$ cat src/rtl/game_input_conditioner.sv
// Button conditioning for the game core: each button is synchronised and
// debounced into a clean level. The stage also produces one-clk press,
// release and auto-repeat pulses. A single shared prescaler supplies the
// tick time base, which keeps the per-button counters narrow.
module game_input_conditioner #(
  parameter int unsigned N_BTN              = 4,
  parameter int unsigned PRESCALE           = 10000,
  parameter int unsigned DEB_TICKS          = 5,
  parameter int unsigned REPEAT_DELAY_TICKS = 500,
  parameter int unsigned REPEAT_RATE_TICKS  = 100
) (
  input  logic             clk,
  input  logic             rst_n,
  input  logic             ena,
  input  logic [N_BTN-1:0] btn_raw,
  output logic [N_BTN-1:0] btn_level,
  output logic [N_BTN-1:0] btn_press,
  output logic [N_BTN-1:0] btn_release,
  output logic [N_BTN-1:0] btn_repeat
);

  localparam int unsigned PCNT_W   = (PRESCALE > 1) ? $clog2(PRESCALE) : 1;
  localparam int unsigned DCNT_W   = $clog2(DEB_TICKS + 1);
  localparam int unsigned RPT_MAX  = (REPEAT_DELAY_TICKS > REPEAT_RATE_TICKS) ?
                                     REPEAT_DELAY_TICKS : REPEAT_RATE_TICKS;
  localparam int unsigned RCNT_W   = $clog2(RPT_MAX + 1);

  localparam logic [PCNT_W-1:0] PCNT_LAST  = PCNT_W'(PRESCALE - 1);
  localparam logic [DCNT_W-1:0] DCNT_LAST  = DCNT_W'(DEB_TICKS - 1);
  localparam logic [RCNT_W-1:0] DELAY_LAST = RCNT_W'(REPEAT_DELAY_TICKS - 1);
  localparam logic [RCNT_W-1:0] RATE_LAST  = RCNT_W'(REPEAT_RATE_TICKS - 1);

  typedef enum logic [1:0] {
    RPT_IDLE  = 2'd0,
    RPT_DELAY = 2'd1,
    RPT_RUN   = 2'd2
  } rpt_state_e;

  logic [N_BTN-1:0]  sync_meta;
  logic [N_BTN-1:0]  sync_q;
  logic [PCNT_W-1:0] pcnt_q;
  logic              tick_c;

  logic [N_BTN-1:0]  lvl_q;
  logic [N_BTN-1:0]  lvl_d;
  logic [DCNT_W-1:0] dcnt_q [N_BTN];
  logic [DCNT_W-1:0] dcnt_d [N_BTN];
  logic [N_BTN-1:0]  rise_c;
  logic [N_BTN-1:0]  fall_c;

  rpt_state_e        state_q [N_BTN];
  rpt_state_e        state_d [N_BTN];
  logic [RCNT_W-1:0] rcnt_q  [N_BTN];
  logic [RCNT_W-1:0] rcnt_d  [N_BTN];
  logic [N_BTN-1:0]  fire_c;

  logic [N_BTN-1:0]  press_q;
  logic [N_BTN-1:0]  release_q;
  logic [N_BTN-1:0]  repeat_q;

  // Two-flop synchroniser; runs independent of ena.
  always_ff @(posedge clk or negedge rst_n) begin
    if (!rst_n) begin
      sync_meta <= '0;
      sync_q    <= '0;
    end else begin
      sync_meta <= btn_raw;
      sync_q    <= sync_meta;
    end
  end

  // Shared prescaler; frozen while ena is low.
  always_ff @(posedge clk or negedge rst_n) begin
    if (!rst_n) begin
      pcnt_q <= '0;
    end else if (ena) begin
      pcnt_q <= (pcnt_q == PCNT_LAST) ? '0 : pcnt_q + PCNT_W'(1);
    end
  end

  assign tick_c = ena && (pcnt_q == PCNT_LAST);

  // Debounce next-state: a differing input must persist DEB_TICKS ticks to flip the level.
  always_comb begin
    lvl_d  = lvl_q;
    dcnt_d = dcnt_q;
    rise_c = '0;
    fall_c = '0;
    for (int i = 0; i < int'(N_BTN); i++) begin
      if (ena) begin
        if (sync_q[i] == lvl_q[i]) begin
          dcnt_d[i] = '0;
        end else if (tick_c) begin
          if (dcnt_q[i] == DCNT_LAST) begin
            lvl_d[i]  = ~lvl_q[i];
            dcnt_d[i] = '0;
            rise_c[i] = ~lvl_q[i];
            fall_c[i] = lvl_q[i];
          end else begin
            dcnt_d[i] = dcnt_q[i] + DCNT_W'(1);
          end
        end
      end
    end
  end

  // Debounce state registers.
  always_ff @(posedge clk or negedge rst_n) begin
    if (!rst_n) begin
      lvl_q <= '0;
      for (int i = 0; i < int'(N_BTN); i++) begin
        dcnt_q[i] <= '0;
      end
    end else begin
      lvl_q <= lvl_d;
      for (int i = 0; i < int'(N_BTN); i++) begin
        dcnt_q[i] <= dcnt_d[i];
      end
    end
  end

  // Repeat FSM next-state; a falling level overrides everything, so release beats a due repeat.
  always_comb begin
    state_d = state_q;
    rcnt_d  = rcnt_q;
    fire_c  = '0;
    for (int i = 0; i < int'(N_BTN); i++) begin
      if (fall_c[i]) begin
        state_d[i] = RPT_IDLE;
        rcnt_d[i]  = '0;
      end else begin
        case (state_q[i])
          RPT_IDLE: begin
            if (rise_c[i]) begin
              state_d[i] = RPT_DELAY;
              rcnt_d[i]  = '0;
            end
          end
          RPT_DELAY: begin
            if (tick_c) begin
              if (rcnt_q[i] == DELAY_LAST) begin
                fire_c[i]  = 1'b1;
                state_d[i] = RPT_RUN;
                rcnt_d[i]  = '0;
              end else begin
                rcnt_d[i] = rcnt_q[i] + RCNT_W'(1);
              end
            end
          end
          RPT_RUN: begin
            if (tick_c) begin
              if (rcnt_q[i] == RATE_LAST) begin
                fire_c[i] = 1'b1;
                rcnt_d[i] = '0;
              end else begin
                rcnt_d[i] = rcnt_q[i] + RCNT_W'(1);
              end
            end
          end
          default: begin
            state_d[i] = RPT_IDLE;
            rcnt_d[i]  = '0;
          end
        endcase
      end
    end
  end

  // Repeat FSM state registers.
  always_ff @(posedge clk or negedge rst_n) begin
    if (!rst_n) begin
      for (int i = 0; i < int'(N_BTN); i++) begin
        state_q[i] <= RPT_IDLE;
        rcnt_q[i]  <= '0;
      end
    end else begin
      for (int i = 0; i < int'(N_BTN); i++) begin
        state_q[i] <= state_d[i];
        rcnt_q[i]  <= rcnt_d[i];
      end
    end
  end

  // Pulse registers, updated on the same edge as the level.
  always_ff @(posedge clk or negedge rst_n) begin
    if (!rst_n) begin
      press_q   <= '0;
      release_q <= '0;
      repeat_q  <= '0;
    end else begin
      press_q   <= rise_c;
      release_q <= fall_c;
      repeat_q  <= fire_c;
    end
  end

  // Pulses vanish as soon as ena drops; a pulse landing in an ena-low cycle is lost.
  assign btn_level   = lvl_q;
  assign btn_press   = press_q   & {N_BTN{ena}};
  assign btn_release = release_q & {N_BTN{ena}};
  assign btn_repeat  = repeat_q  & {N_BTN{ena}};

endmodule

$ cat config.mk
export PLATFORM = ihp-sg13g2
export DESIGN_NAME = game_input_conditioner
export DESIGN_NICKNAME = d
export VERILOG_FILES = /design/src/rtl/game_input_conditioner.sv
export SDC_FILE = /design/constraint.sdc
export NUM_CORES = 1
export LEC_CHECK = 0
export BUFFER_PORTS_ARGS = -buffer_cell sg13g2_buf_2
export CAP_MARGIN = 10
export CORE_UTILIZATION = 50
export CTS_CLUSTER_DIAMETER = 50
export DETAILED_ROUTE_END_ITERATION = 7
export PLACE_DENSITY = 0.72
export SYNTH_ARGS = -nofsm -noshare
export SYNTH_HDL_FRONTEND = slang
export SYNTH_SLANG_ARGS = --single-unit
$ cat constraint.sdc
create_clock -name clk -period 1.3 [get_ports clk]
set_input_delay 0.195 -clock clk [delete_from_list [all_inputs] [get_ports clk]]
set_output_delay 0.195 -clock clk [all_outputs]
set_load 0.03 [all_outputs]
$ cat ihp-sg13g2_excerpts/config.mk
# Some lines of ihp-sg13g2/config.mk
# A value set with ?= is a default, which the design's own settings replace.
export DONT_USE_CELLS += \
sg13g2_lgcp_1 \
sg13g2_sighold \
sg13g2_slgcp_1 \
sg13g2_dfrbp_2
export MIN_ROUTING_LAYER    ?= Metal2
export MAX_ROUTING_LAYER    ?= Metal5
$ cat ihp-sg13g2_excerpts/tech.lef
# Some lines of ihp-sg13g2/lef/sg13g2_tech.lef
LAYER Metal2
  TYPE ROUTING ;
  DIRECTION VERTICAL ;
  PITCH 0.48 ;
  WIDTH 0.20 ;
END Metal2
LAYER Metal3
  TYPE ROUTING ;
  DIRECTION HORIZONTAL ;
  PITCH 0.42 ;
  WIDTH 0.20 ;
END Metal3
LAYER Metal4
  TYPE ROUTING ;
  DIRECTION VERTICAL ;
  PITCH 0.48 ;
  WIDTH 0.20 ;
END Metal4
LAYER Metal5
  TYPE ROUTING ;
  DIRECTION HORIZONTAL ;
  PITCH 0.42 ;
  WIDTH 0.20 ;
END Metal5
# Some lines of ihp-sg13g2/lef/sg13g2_stdcell.lef
SITE CoreSite
  CLASS CORE ;
  SIZE 0.48 BY 3.78 ;
END CoreSite
$ cat ihp-sg13g2_excerpts/setRC.tcl
# Some lines of ihp-sg13g2/setRC.tcl
# Resistance in kohm and capacitance in pF, per um of wire. Final timing uses extracted values instead.
set_layer_rc -layer Metal2 -resistance 2.53519E-03 -capacitance 1.69121E-04
set_layer_rc -layer Metal3 -resistance 1.54329E-03 -capacitance 1.82832E-04
set_layer_rc -layer Metal4 -resistance 6.31424E-04 -capacitance 1.66454E-04
set_layer_rc -layer Metal5 -resistance 6.84051E-04 -capacitance 8.57431E-05
set_wire_rc -signal -resistance 2.07259E-03 -capacitance 1.73072E-04
set_wire_rc -clock -resistance 2.48603E-03 -capacitance 1.44812E-04
$ cat ihp-sg13g2_excerpts/cells.lib
/* An excerpt, not the whole library; the values are those that the flow read. Cells: for some kinds
   of gate, the type with the most total area after synthesis of the first run. Some cells of the
   worst setup path after synthesis of the first run are included. Delay tables are given for some
   arcs of that path. Other cells, attributes and tables are omitted. */
/* ihp-sg13g2/lib/sg13g2_stdcell_typ_1p20V_25C.lib */
library (sg13g2_stdcell_typ_1p20V_25C) {
  delay_model : table_lookup;
  capacitive_load_unit (1,pf);
  leakage_power_unit : "1pW";
  time_unit : "1ns";
  voltage_unit : "1V";
  input_threshold_pct_fall : 50;
  input_threshold_pct_rise : 50;
  nom_temperature : 25;
  nom_voltage : 1.2;
  output_threshold_pct_fall : 50;
  output_threshold_pct_rise : 50;
  slew_lower_threshold_pct_fall : 20;
  slew_lower_threshold_pct_rise : 20;
  slew_upper_threshold_pct_fall : 80;
  slew_upper_threshold_pct_rise : 80;
  operating_conditions (sg13g2_stdcell_typ_1p20V_25C) {
    process : 1;
    temperature : 25;
    voltage : 1.2;
  }
  lu_table_template (TIMING_DELAY_7x7ds1) {
    variable_1 : input_net_transition;
    variable_2 : total_output_net_capacitance;
  }
  cell (sg13g2_a21oi_1) {
    area : 9.072;
    cell_leakage_power : 114.477;
    pin (Y) {
      direction : "output";
      function : "!((A1*A2)+B1)";
      timing () {
        related_pin : "A2";
        timing_sense : negative_unate;
        timing_type : combinational;
        cell_rise (TIMING_DELAY_7x7ds1) {
          index_1 ("0.0186, 0.0966, 0.174, 0.3294, 0.6408, 1.263, 2.5074");
          index_2 ("0.001, 0.0234, 0.039, 0.0648, 0.108, 0.18, 0.3");
          values ( \
            "0.0549455, 0.186451, 0.276798, 0.42621, 0.675843, 1.09195, 1.7847", \
            "0.0831245, 0.219637, 0.310125, 0.459486, 0.709508, 1.12567, 1.81979", \
            "0.100136, 0.247476, 0.338835, 0.488364, 0.738427, 1.15533, 1.84734", \
            "0.12236, 0.296557, 0.393826, 0.546295, 0.796906, 1.21322, 1.90683", \
            "0.149599, 0.375366, 0.487611, 0.654506, 0.914106, 1.33362, 2.02739", \
            "0.180584, 0.486707, 0.627909, 0.826543, 1.11728, 1.56075, 2.26428", \
            "0.221985, 0.635455, 0.826465, 1.08257, 1.43728, 1.94731, 2.70578" \
          );
        }
      }
    }
    pin (A1) {
      direction : "input";
      capacitance : 0.00301392;
      rise_capacitance : 0.00298592;
      fall_capacitance : 0.00304192;
    }
    pin (A2) {
      direction : "input";
      capacitance : 0.00304949;
      rise_capacitance : 0.00309582;
      fall_capacitance : 0.00300316;
    }
    pin (B1) {
      direction : "input";
      capacitance : 0.00287829;
      rise_capacitance : 0.0029488;
      fall_capacitance : 0.00280779;
    }
  }
  cell (sg13g2_buf_2) {
    area : 9.072;
    pin (X) {
      direction : "output";
      function : "A";
      timing () {
        related_pin : "A";
        timing_sense : positive_unate;
        timing_type : combinational;
        cell_rise (TIMING_DELAY_7x7ds1) {
          index_1 ("0.0186, 0.0966, 0.174, 0.3294, 0.6408, 1.263, 2.5074");
          index_2 ("0.001, 0.0468, 0.078, 0.1296, 0.216, 0.36, 0.6");
          values ( \
            "0.0560683, 0.126202, 0.169967, 0.241918, 0.362315, 0.562233, 0.895548", \
            "0.0935084, 0.164723, 0.20844, 0.280341, 0.400506, 0.601202, 0.934418", \
            "0.117733, 0.190429, 0.234213, 0.306203, 0.42641, 0.626761, 0.960431", \
            "0.152792, 0.229717, 0.272788, 0.344359, 0.46425, 0.664215, 0.997503", \
            "0.200937, 0.287749, 0.330368, 0.401223, 0.520785, 0.719891, 1.05289", \
            "0.26609, 0.368462, 0.411913, 0.48229, 0.601108, 0.800279, 1.13212", \
            "0.354724, 0.48041, 0.528316, 0.600564, 0.719995, 0.917843, 1.24889" \
          );
        }
      }
    }
    pin (A) {
      direction : "input";
      capacitance : 0.00261926;
      rise_capacitance : 0.002663;
      fall_capacitance : 0.00257552;
    }
  }
  cell (sg13g2_dfrbpq_1) {
    area : 48.9888;
    cell_leakage_power : 510.516;
    pin (Q) {
      direction : "output";
      function : "IQ";
    }
    pin (CLK) {
      direction : "input";
      capacitance : 0.00276968;
      rise_capacitance : 0.00296935;
      fall_capacitance : 0.00253673;
    }
    pin (D) {
      direction : "input";
      capacitance : 0.00141962;
      rise_capacitance : 0.00140953;
      fall_capacitance : 0.00142972;
    }
    pin (RESET_B) {
      direction : "input";
      capacitance : 0.00508666;
      rise_capacitance : 0.00509659;
      fall_capacitance : 0.00507838;
    }
    ff (IQ,IQN) {
      clear : "RESET_B'";
      clocked_on : "CLK";
      next_state : "D";
    }
  }
  cell (sg13g2_nand4_1) {
    area : 10.8864;
    pin (Y) {
      direction : "output";
      function : "!(A*B*C*D)";
      timing () {
        related_pin : "C";
        timing_sense : negative_unate;
        timing_type : combinational;
        cell_fall (TIMING_DELAY_7x7ds1) {
          index_1 ("0.0186, 0.0966, 0.174, 0.3294, 0.6408, 1.263, 2.5074");
          index_2 ("0.001, 0.0234, 0.039, 0.0648, 0.108, 0.18, 0.3");
          values ( \
            "0.0791897, 0.257114, 0.379621, 0.581898, 0.920276, 1.48483, 2.42468", \
            "0.10484, 0.287102, 0.410026, 0.612881, 0.951772, 1.51633, 2.45636", \
            "0.122763, 0.31317, 0.436788, 0.639716, 0.978718, 1.5433, 2.48382", \
            "0.149237, 0.359991, 0.487556, 0.692292, 1.03187, 1.59691, 2.53813", \
            "0.184844, 0.43981, 0.57861, 0.793643, 1.13878, 1.70466, 2.64554", \
            "0.231357, 0.56474, 0.728882, 0.968928, 1.3381, 1.91894, 2.86522", \
            "0.305536, 0.750595, 0.96008, 1.24848, 1.67121, 2.30329, 3.28792" \
          );
        }
      }
    }
    pin (A) {
      direction : "input";
      capacitance : 0.00287103;
      rise_capacitance : 0.00290247;
      fall_capacitance : 0.00283958;
    }
    pin (B) {
      direction : "input";
      capacitance : 0.00301034;
      rise_capacitance : 0.00310698;
      fall_capacitance : 0.00291369;
    }
    pin (C) {
      direction : "input";
      capacitance : 0.00302907;
      rise_capacitance : 0.00313842;
      fall_capacitance : 0.00291972;
    }
    pin (D) {
      direction : "input";
      capacitance : 0.00299934;
      rise_capacitance : 0.00312127;
      fall_capacitance : 0.00287742;
    }
  }
  cell (sg13g2_o21ai_1) {
    area : 9.072;
    cell_leakage_power : 126.64;
    pin (Y) {
      direction : "output";
      function : "!((A1+A2)*B1)";
    }
    pin (A1) {
      direction : "input";
      capacitance : 0.00337155;
      rise_capacitance : 0.00346418;
      fall_capacitance : 0.00327892;
    }
    pin (A2) {
      direction : "input";
      capacitance : 0.0033406;
      rise_capacitance : 0.00352754;
      fall_capacitance : 0.00315366;
    }
    pin (B1) {
      direction : "input";
      capacitance : 0.00320963;
      rise_capacitance : 0.00329962;
      fall_capacitance : 0.00311964;
    }
  }
}
# Word level (Yosys, flattened, before mapping)
# Cells that the tools add are included.
# Widths: inputs -> output; s select.
[totals] wordCells=229 in_bits=7 ff_bits=94
[classes] n_bitwise=11 n_reduce_logical=25 eq_ne=45 muxes=117 add_sub_neg=9
[ops] op="$mux 9" n=24
[ops] op="$pmux 9 s3" n=4
[ops] op="$mux 1" n=52
[ops] op="$ne 3x3->1 const B" n=16
[ops] op="$add 9x1->9 const B" n=4
[ops] op="$eq 9x7->1 const B" n=4
[ops] op="$eq 9x9->1 const B" n=4
[ops] op="$mux 3" n=12
[ops] op="$mux 2" n=16
[ops] op="$reduce_and 4->1" n=8
[ops] op="$pmux 2 s3" n=4
[ops] op="$add 14x1->14 const B" n=1
[ops] op="$eq 14x14->1 const B" n=1
[ops] op="$mux 14" n=1
[ops] op="$add 3x1->3 const B" n=4
[ops] op="$and 4x4->4" n=3
[ops] op="$eq 3x3->1 const B" n=4
[ops] op="$reduce_and 3->1" n=4
[ops] op="$eq 2x1->1 const B" n=4
[ops] op="$eq 2x2->1 const B" n=4
[ops] op="$logic_not 2->1" n=4
[ops] op="$ne 2x2->1 const B" n=4
[ops] op="$not 1->1" n=8
[ops] op="$pmux 1 s2" n=4
[ops] op="4 further kinds" n=13

# Longest topological paths before layout
# Gate-level depths: netlist of the first run.
[depth] word_depth=8 depth_mapped=11

# Worst setup path after synthesis of the first run
# No wires, ideal clock.
[synth_path] kind="input to register" startpoint="input port ena" endpoint="register rcnt_q[26] (netlist bit)" cell_stages=9 t_arrival_ns=1.202 n_path_buf=3 required_ns=1.174 path_slack_ns=-0.028 cell_sequence="buf_2 -> nor2b_1 -> nand3_1 -> buf_4 -> o21ai_1 -> buf_2 -> nand4_1 -> or4_1 -> a21oi_1"
[synth_between] elab_chain_cells=6 elab_cells_between_ends=12 cone_classes="3 x eq/ne; 7 x mux; 2 x reduce/logical"
[synth_lines] item="start, declared" line_no="14" rtl="input logic ena,"
[synth_lines] item="$logic_and 1x1->1" line_no="81" rtl="assign tick_c = ena && (pcnt_q == PCNT_LAST);"
[synth_lines] item="$mux 1" line_no="93" rtl="end else if (tick_c) begin"
[synth_lines] item="$mux 1" line_no="91" rtl="if (sync_q[i] == lvl_q[i]) begin"
[synth_lines] item="$mux 1" line_no="90" rtl="if (ena) begin"
[synth_lines] item="$ne 3x3->1 (no line)"
[synth_lines] item="$reduce_and 3->1 (no line)"
[synth_lines] item="end signal, assigned by index" line_no="179" rtl="rcnt_q[i] <= rcnt_d[i];"
[synth_lines] item="end, declared" line_no="53" rtl="logic [RCNT_W-1:0] rcnt_q [N_BTN];"
# Several ways; a longest one is shown, not always the timed one.
# A chain may end at the register's enable or synchronous reset.

# Final worst setup path of the first run
[layout_path] startpoint="register pcnt_q[4]" endpoint="register rcnt_q[31] (netlist bit)"
[layout_between] elab_chain_cells=7 elab_cells_between_ends=13 cone_classes="4 x eq/ne; 7 x mux; 2 x reduce/logical"
[layout_lines] item="start, declared" line_no="41" rtl="logic [PCNT_W-1:0] pcnt_q;"
[layout_lines] item="start signal, assigned" line_no="77" rtl="pcnt_q <= (pcnt_q == PCNT_LAST) ? '0 : pcnt_q + PCNT_W'(1);"
[layout_lines] item="$eq 14x14->1 (*)" line_no="81"
[layout_lines] item="$logic_and 1x1->1 (*)" line_no="81"
[layout_lines] item="$mux 1" line_no="93"
[layout_lines] item="$mux 1" line_no="91"
[layout_lines] item="$mux 1" line_no="90"
[layout_lines] item="$ne 3x3->1 (no line)"
[layout_lines] item="$reduce_and 3->1 (no line)"
# Every way passes the cells marked *; elsewhere a longest branch is shown, timed or not.

# The excerpt's cells in the synthesized netlist of the first run
[synth_cells_by_type] lib_cell="dfrbpq_1" n=94 area_um2=4604.9
[synth_cells_by_type] lib_cell="o21ai_1" n=87 area_um2=789.3
[synth_cells_by_type] lib_cell="a21oi_1" n=37 area_um2=335.7
[synth_cells_by_type] lib_cell="nand4_1" n=19 area_um2=206.8
[synth_cells_by_type] lib_cell="buf_2" n=7 area_um2=63.5
[synth_cells_by_type] lib_cell="other types (29)" n=357 area_um2=3408.7
[synth_cells_by_type] lib_cell="total" n=601 area_um2=9408.9

# Slew, load and delay along the worst setup path after synthesis of the first run
# No wires, ideal clock.
[synth_launch] kind="input to register" port_arrival_ns=0.1950
[synth_path_arcs] lib_cell="buf_2" arc="A -> X" edges="rise -> rise" in_slew_ns=0.0000 fanout=7 output_load_pF=0.0195 cell_delay_ns=0.0754
[synth_path_arcs] lib_cell="nor2b_1" arc="B_N -> Y" edges="rise -> rise" in_slew_ns=0.0504 fanout=3 output_load_pF=0.0088 cell_delay_ns=0.1314
[synth_path_arcs] lib_cell="nand3_1" arc="C -> Y" edges="rise -> fall" in_slew_ns=0.0950 fanout=1 output_load_pF=0.0036 cell_delay_ns=0.0984
[synth_path_arcs] lib_cell="buf_4" arc="A -> X" edges="fall -> fall" in_slew_ns=0.0738 fanout=9 output_load_pF=0.0334 cell_delay_ns=0.1116
[synth_path_arcs] lib_cell="o21ai_1" arc="A1 -> Y" edges="fall -> rise" in_slew_ns=0.0414 fanout=1 output_load_pF=0.0027 cell_delay_ns=0.0869
[synth_path_arcs] lib_cell="buf_2" arc="A -> X" edges="rise -> rise" in_slew_ns=0.0694 fanout=10 output_load_pF=0.0305 cell_delay_ns=0.1260
[synth_path_arcs] lib_cell="nand4_1" arc="C -> Y" edges="rise -> fall" in_slew_ns=0.0734 fanout=2 output_load_pF=0.0054 cell_delay_ns=0.1330
[synth_path_arcs] lib_cell="or4_1" arc="D -> X" edges="fall -> fall" in_slew_ns=0.1094 fanout=1 output_load_pF=0.0030 cell_delay_ns=0.1783
[synth_path_arcs] lib_cell="a21oi_1" arc="A2 -> Y" edges="fall -> rise" in_slew_ns=0.0425 fanout=1 output_load_pF=0.0014 cell_delay_ns=0.0660
[synth_capture] t_arrival_ns=1.2020 required_ns=1.1745 path_slack_ns=-0.0275

==> impl_results.md, run 1 <==
* Setup TNS at -5.13 ns
* IO buf count at 22
* TritonCTS clock tree: built
* Vias per inst at 6.27
* Clock Latency Late Sink at 0.34 ns
* CP startpoint: pcnt_q[4]
* Reg-to-Reg End: rcnt_q[31]
* Mux contribution to synthesized area at 0.0135
* Clock slew at reported path FFs at 0.04 ns
* Starting density of the core at 0.520
* Die Span Y at 172 µm
* Synth top area cells: dfrbpq_1 (49%), o21ai_1 (8.4%), a21oi_1 (3.6%)
* Pin count of the biggest net entering global routing at 17
* Rel. slew slack at 0.904
* Mapped Area at 9410 µm²
* WP data arrival at 1.69 ns
* Crit share post-route at 1.13
* Status: finished with violations
* Yosys reg bits at 94
* Post-route setup slack at -0.174 ns
* Worst-Margin Slew at 0.240 ns
* Core area at 18,100 µm²
* Yosys cell types at 34
* TritonRoute pass-1 iters at 4
* Worst Skew at 0.00421 ns
* Final Non-Filler Cells at 760
* RSZ-0062 raised after global routing: yes
* Number of CTS-inserted buffers at 17
* I/O pins at 23
* Max Freq at 678 MHz
* Crit-path cells: nor4_2, nand3_1, buf_1, nor2_2, buf_8, buf_8, nand3_1, o21ai_1, buf_2, a21oi_1
* Root Driver: buf_4
* Most frequent cell after synthesis: dfrbpq_1
* # diodes at 0
* Iteration-0 DRC Markers at 329
* Synth top cells by count: dfrbpq_1 (94), o21ai_1 (87), nand2_1 (44)
* Tapcells at 0
* R2R depth at 10
* Drt wl/cell at 22.3 µm
* CP Launch Type: register
* Clk sinks at 94
* Crit end category: register
* Max IR drop VDD at 7470 µV
* Die Width at 172 µm
* Kind of critical path: reg -> reg
* DRC violations left at 0
* Placement Setup Slack at -0.135 ns
* Setup violators final at 56
* Fin area at 11,600 µm²
* Tot Pwr at 6.04 mW
* CTS Buffer Depth at 2
* Row count at 35
* CP required at 1.52 ns
* Ys Warns at 1
* Simple-gate share of the synthesized area at 0.286
* GR Overflow Total at 0
* R2R Setup Slk at -0.17 ns
* Full die area at 29,600 µm²
* CP max stage cell: dfrbpq_2
* Post-synthesis xor/xnor area fraction at 0.0185
* Ys flop type: dfrbpq_1
* Area delta synth->final at 23.1%
* Post-DRT Antenna Nets at 0
* Largest family of logic cells by synthesized area: simple AND/OR/NAND/NOR gates
* PwrDens at 522 nW/µm²
* Post-layout nets at 767
* Initial antenna violation count at 0
* Launch point of the worst reg-to-reg path: pcnt_q[4]
* Via count at 4,764
* Synth area leader: dfrbpq_1
* Placed Cells at 713
* Total wire length at 16,900 µm
* DP HPWL at 12,100 µm
* Share of cells above drive strength 1 at 0.191
* Max-cap violation count at 0
* Max-fanout violation count at 1
* Global-route wire length before repair at 27,700 µm
* Sequential area share after synthesis at 0.489
* Fin. Hold Viols at 0
* Cells after Synth at 601
* Placer Congestion at 0.471
* Crit Path Max Fanout at 5
* Tmin final at 1.47 ns
* Failing checks: max-fanout violations, negative setup slack
* Hold Path Class: in -> async
* Synthesized area per cell at 15.7 µm²
* Slowest stage delay, CP at 0.19 ns
* Number of global-route vias before repair at 4,694
* Compound-gate portion of the synthesized area at 0.145
* H-tree level count at 4
* Fin. max-slew vios at 0
* GRT Util Overall at 0.0789
* Placed inst area at 10,300 µm²
* Static Leak at 483 nW
* Net count after synthesis at 608
* Share of the synthesized area in the top cell type at 0.489
-- cell type report --
type	count	area, µm²
Sequential cell	94	4610
Fill cell	899	6520
Timing Repair Buffer	176	1890
Multi-Input combinational cell	450	4560
Clock buffer	17	392
Clock inverter	2	10.9
Inverter	21	120
-- worst max-delay path: cells and delay by family, from the launching register on --
family                 cells  cell delay [ns]
AND/OR/NAND/NOR            4             0.54
flip-flops                 1             0.19
buffers and inverters      4             0.46
AO/OA/AOI/OAI              2             0.17
-- metrics by stage --
stage | hold slack, ns | util
after floorplan | 0.184 | -
final | 0.141 | 0.640
after global placement | 0.185 | 0.569
after global routing | 0.137 | 0.640
after CTS | 0.146 | 0.622
after detailed placement | 0.187 | 0.569
-- registers in the layout (all words and copies together), names as in the netlist --
name	flops
btn_level	4
dcnt_q	12
pcnt_q	14
press_q	4
rcnt_q	36
release_q	4
repeat_q	4
state_q	8
sync_meta	4
sync_q	4
-- power by group --
group | switching, mW | internal, mW | total [mW]
sequential | 0.0343 | 4.05 | 4.08
clock | 0.697 | 0.934 | 1.63
combinational | 0.182 | 0.148 | 0.330
-- placed cells by master (no fill, tap or decap), types with 4 or more instances in the layout --
cell type / count
buf_2: 47
nor2_1: 34
nor3_2: 9
nor2_2: 7
a21o_1: 4
dlygate4sd3_1: 4
nand2b_1: 30
dfrbpq_1: 93
buf_1: 93
nor4_2: 6
nor2b_1: 13
inv_1: 22
nand3_1: 29
buf_4: 7
nand2_2: 7
a21oi_1: 27
o21ai_1: 87
and4_1: 6
or2_1: 5
xnor2_1: 10
a22oi_1: 15
or3_1: 13
buf_8: 41
nor3_1: 15
a21oi_2: 10
and2_1: 33
nand2_1: 37
mux2_1: 7
and3_1: 6
nand4_1: 19
or4_1: 4
-- worst max path at each step --
stage                       to  depth (start not counted)
finish              rcnt_q[31]                         10
global route        rcnt_q[31]                         10
CTS                 rcnt_q[26]                          8
detailed placement  state_q[0]                          8
global placement    rcnt_q[25]                          9
floorplan           state_q[7]                          8
-- logic make-up (layout without fill, tap and decap cells) --
logic type / Yosys count / count (layout)
and+or+nand+nor: 286 / 286
DFF: 94 / 94
AOI/OAI and AO/OA: 145 / 145
xor gates and xnor gates: 12 / 12
muxes: 7 / 7
buffers and inverters: 57 / 216
-- layer usage --
metal	track usage	up-vias	part of all wire	wire (µm)
Metal5	0	-	0	0
Metal4	0.000920	0	0.035	587
Metal3	0.116	134	0.40	6810
Metal2	0.209	2126	0.56	9520
Metal1	-	2504	-	-
-- what timing repair did --
| action | in CTS | in global routing |
|---|---|---|
| pin swaps | 50 | 35 |
| endpoints found under the setup margin | 61 | 70 |
| setup buffers | 22 | 15 |
| hold buffers | 4 | 0 |
| hold endpoints to repair | 4 | 0 |
| resized for setup | 53 | 47 |
Note: power is estimated with default switching activity, not from simulation.
==> inputs of run 2 (changes only) <==
--- a/config.mk
+++ b/config.mk
@@ -7,6 +7,7 @@
 export LEC_CHECK = 0
 export BUFFER_PORTS_ARGS = -buffer_cell sg13g2_buf_2
 export CAP_MARGIN = 10
+export CORE_MARGIN = 22
 export CORE_UTILIZATION = 50
 export CTS_CLUSTER_DIAMETER = 50
 export DETAILED_ROUTE_END_ITERATION = 7
==> impl_results.md, run 2 (synthesis results as in run 1) <==
* Via count at 4,789
* TritonCTS clock tree: built
* Fin. max-slew vios at 0
* Worst hold slack at 0.135 ns
* Tmin final at 1.36 ns
* Die Width at 181 µm
* Regs by FF count: rcnt_q (36), pcnt_q (14), dcnt_q (12)
* Worst-Margin Slew at 0.247 ns
* CTS Buffer Depth at 2
* Root Driver: buf_4
* I/O pins at 23
* Starting density of the core at 0.505
* IO buf count at 22
* Most frequent cells in the layout: buf_1 (100), dfrbpq_1 (91), o21ai_1 (87)
* Commonest non-fill, non-tap cell in the layout: buf_1
* Global-route wire length before repair at 27,800 µm
* Share of cells above drive strength 1 at 0.163
* Max-fanout violation count at 1
* Post-layout nets at 762
* Placement Setup Slack at -0.0533 ns
* # diodes at 0
* PwrDens at 536 nW/µm²
* Routed wire length on Metal3 at 6980 µm
* Setup violators final at 30
* Kind of critical path: reg -> reg
* Max-cap violation count at 0
* Initial antenna violation count at 0
* Max IR drop VDD at 9230 µV
* Row count at 36
* DP HPWL at 12,600 µm
* Status: finished with violations
* WP data arrival at 1.58 ns
* DRC violations left at 0
* Crit end category: register
* Number of CTS-inserted buffers at 17
* Placed inst area at 10,200 µm²
* Wl on Metal2 at 9490 µm
* RSZ-0062 raised after global routing: yes
* Iteration-0 DRC Markers at 283
* Worst Skew at 0.00630 ns
* TritonRoute pass-1 iters at 4
* Rel. slew slack at 0.901
* CP Launch Type: register
* GR Overflow Total at 0
* GRT Util Overall at 0.0702
* Clock Latency Late Sink at 0.34 ns
* Number of global-route vias before repair at 4,742
* CP required at 1.52 ns
* Largest register by flop count: rcnt_q
* Core area at 18,600 µm²
* Fin area at 11,300 µm²
* Max Freq at 736 MHz
* Clock slew at reported path FFs at 0.04 ns
* Die Span Y at 181 µm
* Placer Congestion at 0.486
* Full die area at 32,800 µm²
* Clk sinks at 94
* Hold Path Cell Cnt at 3
* Crit share post-route at 1.05
* DR WL Metal4 at 682 µm
* Tapcells at 0
* Max FFs per register at 36
* Pin count of the biggest net entering global routing at 17
* Fin. Hold Viols at 0
* R2R depth at 10
* Drt wl/cell at 22.7 µm
* H-tree level count at 4
* Static Leak at 519 nW
* Post-DRT Antenna Nets at 0
* Final core utilization at 0.606
* Vias per inst at 6.34
* Hold Path Class: in -> reg
* Post-route setup slack at -0.0593 ns
* Failing checks: max-fanout violations, negative setup slack
* Crit Path Max Fanout at 8
* Total wire length at 17,200 µm
* Setup TNS at -0.741 ns
* Area delta synth->final at 19.9%
[run 2: cell types whose count changed in the layout (fill, tap and decap cells not counted), sizes merged]
cell  before  now
buf      189  184
[run 2: worst max-delay path, stage by stage, from the launching register on]
cell and delay, ns:
dfrbpq_2 0.19, nor4_2 0.15, nand3_1 0.10, buf_4 0.11, nor2_2 0.10, buf_2 0.13, a21oi_2 0.08, buf_8 0.10
buf_1 0.07, o21ai_1 0.13, a21oi_2 0.08
[run 2: metal layers]
| layer | global-route usage | share of wire |
|---|---|---|
| Metal2 | 0.181 | 0.55 |
| Metal3 | 0.106 | 0.41 |
| Metal4 | 0.00260 | 0.040 |
| Metal5 | 0 | 0 |
[run 2: where the power goes]
group	total [mW]	internal [mW]	switching, mW
clock network	1.64	0.934	0.702
logic	0.330	0.148	0.182
registers	4.08	4.05	0.0361
[run 2: final cells by class]
| type | instances | area (µm²) |
|---|---|---|
| clock buffers | 17 | 392 |
| inverters | 21 | 120 |
| flip-flops and latches | 94 | 4610 |
| repair buffers | 171 | 1640 |
| multi-input cells | 450 | 4510 |
| fillers | 992 | 7340 |
| clock inverters | 2 | 10.9 |
[run 2: path summary, 6_finish.rpt]
kind                               from         end  slack [ns]
min in group asynchronous         rst_n  rcnt_q[24]        0.23
max reg2reg                  pcnt_q[12]  rcnt_q[20]       -0.06
min reg2reg                sync_meta[0]   sync_q[0]        0.19
max                          pcnt_q[12]  rcnt_q[20]       -0.06
max in group asynchronous         rst_n   pcnt_q[7]        0.76
min                                 ena   pcnt_q[0]        0.13
[run 2: timing repair]
item	4_1_cts	5_1_grt
gates resized for setup	17	43
pin swaps	39	42
setup buffers	15	19
hold buffers	4	0
endpoints found under the hold margin	4	0
setup endpoints to repair	32	58
[run 2: stage by stage]
stage,cells,power [mW]
after detailed placement,701,4.43
after global routing,755,6.24
after CTS,739,6.08
after floorplan,601,4.29
after global placement,701,4.41
final,755,6.05
==> inputs of run 3 (changes only) <==
--- a/config.mk
+++ b/config.mk
@@ -12,6 +12,7 @@
 export CTS_CLUSTER_DIAMETER = 50
 export DETAILED_ROUTE_END_ITERATION = 7
 export PLACE_DENSITY = 0.72
+export SETUP_SLACK_MARGIN = 0.5
 export SYNTH_ARGS = -nofsm -noshare
 export SYNTH_HDL_FRONTEND = slang
 export SYNTH_SLANG_ARGS = --single-unit
==> impl_results.md, run 3 (synthesis results as in run 1) <==
* Status: finished with violations
* Failing checks: max-fanout violations, negative setup slack
* DP HPWL at 12,500 µm
* Row count at 36
* RSZ-0062 raised after global routing: yes
* DRC violations left at 0
* CP Launch Type: register
* Commonest non-fill, non-tap cell in the layout: buf_1
* Post-route setup slack at -0.112 ns
* CP required at 1.52 ns
* Share of cells above drive strength 1 at 0.241
* TritonCTS clock tree: built
* # diodes at 0
* GRT Util Overall at 0.0734
* IO buf count at 22
* Clock Latency Late Sink at 0.34 ns
* Static Leak at 499 nW
* Post-layout nets at 776
* Number of CTS-inserted buffers at 17
* Global-route wire length before repair at 29,100 µm
* Max IR drop VDD at 7020 µV
* Crit Path Max Fanout at 6
* Max FFs per register at 36
* Placer Congestion at 0.492
* Number of global-route vias before repair at 4,779
* Routed wire length on Metal3 at 6950 µm
* Setup violators final at 47
* Worst Skew at 0.00553 ns
* Max Freq at 708 MHz
* Iteration-0 DRC Markers at 334
* GR Overflow Total at 0
* Pin count of the biggest net entering global routing at 17
* WP data arrival at 1.63 ns
* Via count at 5,050
* Starting density of the core at 0.505
* Wl on Metal2 at 10,200 µm
* Full die area at 32,800 µm²
* Tmin final at 1.41 ns
* Root Driver: buf_4
* Worst-Margin Slew at 0.248 ns
* Worst hold slack at 0.143 ns
* CTS Buffer Depth at 2
* Crit end category: register
* Fin. max-slew vios at 0
* Largest register by flop count: rcnt_q
* Drt wl/cell at 23.3 µm
* TritonRoute pass-1 iters at 4
* Die Width at 181 µm
* PwrDens at 525 nW/µm²
* Max-fanout violation count at 1
* Post-DRT Antenna Nets at 0
* Total wire length at 18,200 µm
* Vias per inst at 6.47
* Tapcells at 0
* H-tree level count at 4
* Most frequent cells in the layout: buf_1 (111), o21ai_1 (87), dfrbpq_1 (85)
* Core area at 18,600 µm²
* DR WL Metal4 at 915 µm
* Initial antenna violation count at 0
* Area delta synth->final at 27.8%
* Final core utilization at 0.646
* Max-cap violation count at 0
* Clk sinks at 94
* Fin. Hold Viols at 0
* Rel. slew slack at 0.901
* Clock slew at reported path FFs at 0.04 ns
* I/O pins at 23
* Kind of critical path: reg -> reg
* Crit share post-route at 1.09
* Hold Path Class: in -> reg
* Die Span Y at 181 µm
* Regs by FF count: rcnt_q (36), pcnt_q (14), dcnt_q (12)
run 3: changes by cell type in the layout (fill, tap and decap cells not counted), sizes merged:
cell  previous run  this run
buf            184       210
run 3: cell type report:
type,instances,area (µm²)
fill,909,6590
multi-input combinational,450,4700
sequential,94,4620
timing repair buffer,185,2100
clock buffer,29,479
inverter,21,116
clock inverter,2,10.9
run 3: metal layers:
metal   up-vias  GRT usage  part of all wire
Metal2     2320      0.202              0.56
Metal1     2533          -                 -
Metal5        -          0            0.0058
Metal4        9    0.00123             0.050
Metal3      188      0.102              0.38
run 3: report_power, final:
part / switching [mW] / internal [mW]
logic: 0.216 / 0.208
clock network: 0.766 / 1.04
registers: 0.0346 / 4.05
total: 1.02 / 5.30
run 3: worst paths after layout:
check	startpoint	cells after the start	end	slack, ns
max	pcnt_q[5]	10	rcnt_q[22]	-0.11
min	ena	4	pcnt_q[10]	0.14
max reg2reg	pcnt_q[5]	10	rcnt_q[22]	-0.11
min reg2reg	sync_meta[2]	0	sync_q[2]	0.19
max in group asynchronous	rst_n	3	rcnt_q[21]	0.73
min in group asynchronous	rst_n	2	rcnt_q[5]	0.19
run 3: through the flow:
| stage | setup slack (ns) | power (mW) | std cells | cell area (µm²) | TNS [ns] |
|---|---|---|---|---|---|
| after CTS | -0.0259 | 6.30 | 765 | 11700 | -0.125 |
| after global routing | -0.195 | 6.49 | 781 | 12000 | -6.66 |
| after detailed placement | -0.0744 | 4.45 | 688 | 10400 | -1.13 |
| after global placement | -0.0478 | 4.43 | 688 | 10400 | -0.192 |
| after floorplan | 0.0358 | 4.32 | 601 | 9870 | 0 |
| final | -0.112 | 6.31 | 781 | 12000 | -2.25 |
run 3: what timing repair did:
item	in CTS	in global routing
pin swaps	35	32
hold endpoints to repair	4	0
hold buffers	4	0
resized for setup	79	37
setup buffers	42	16
endpoints found under the setup margin	98	99
run 3: critical path, cell delays in order (launching register included):
cell	delay, ns
dfrbpq_2	0.19
nor4_2	0.16
buf_1	0.10
buf_2	0.07
nand4_1	0.11
buf_4	0.13
nor3_2	0.17
buf_2	0.14
nor3_2	0.04
a21oi_2	0.12
a21oi_1	0.05
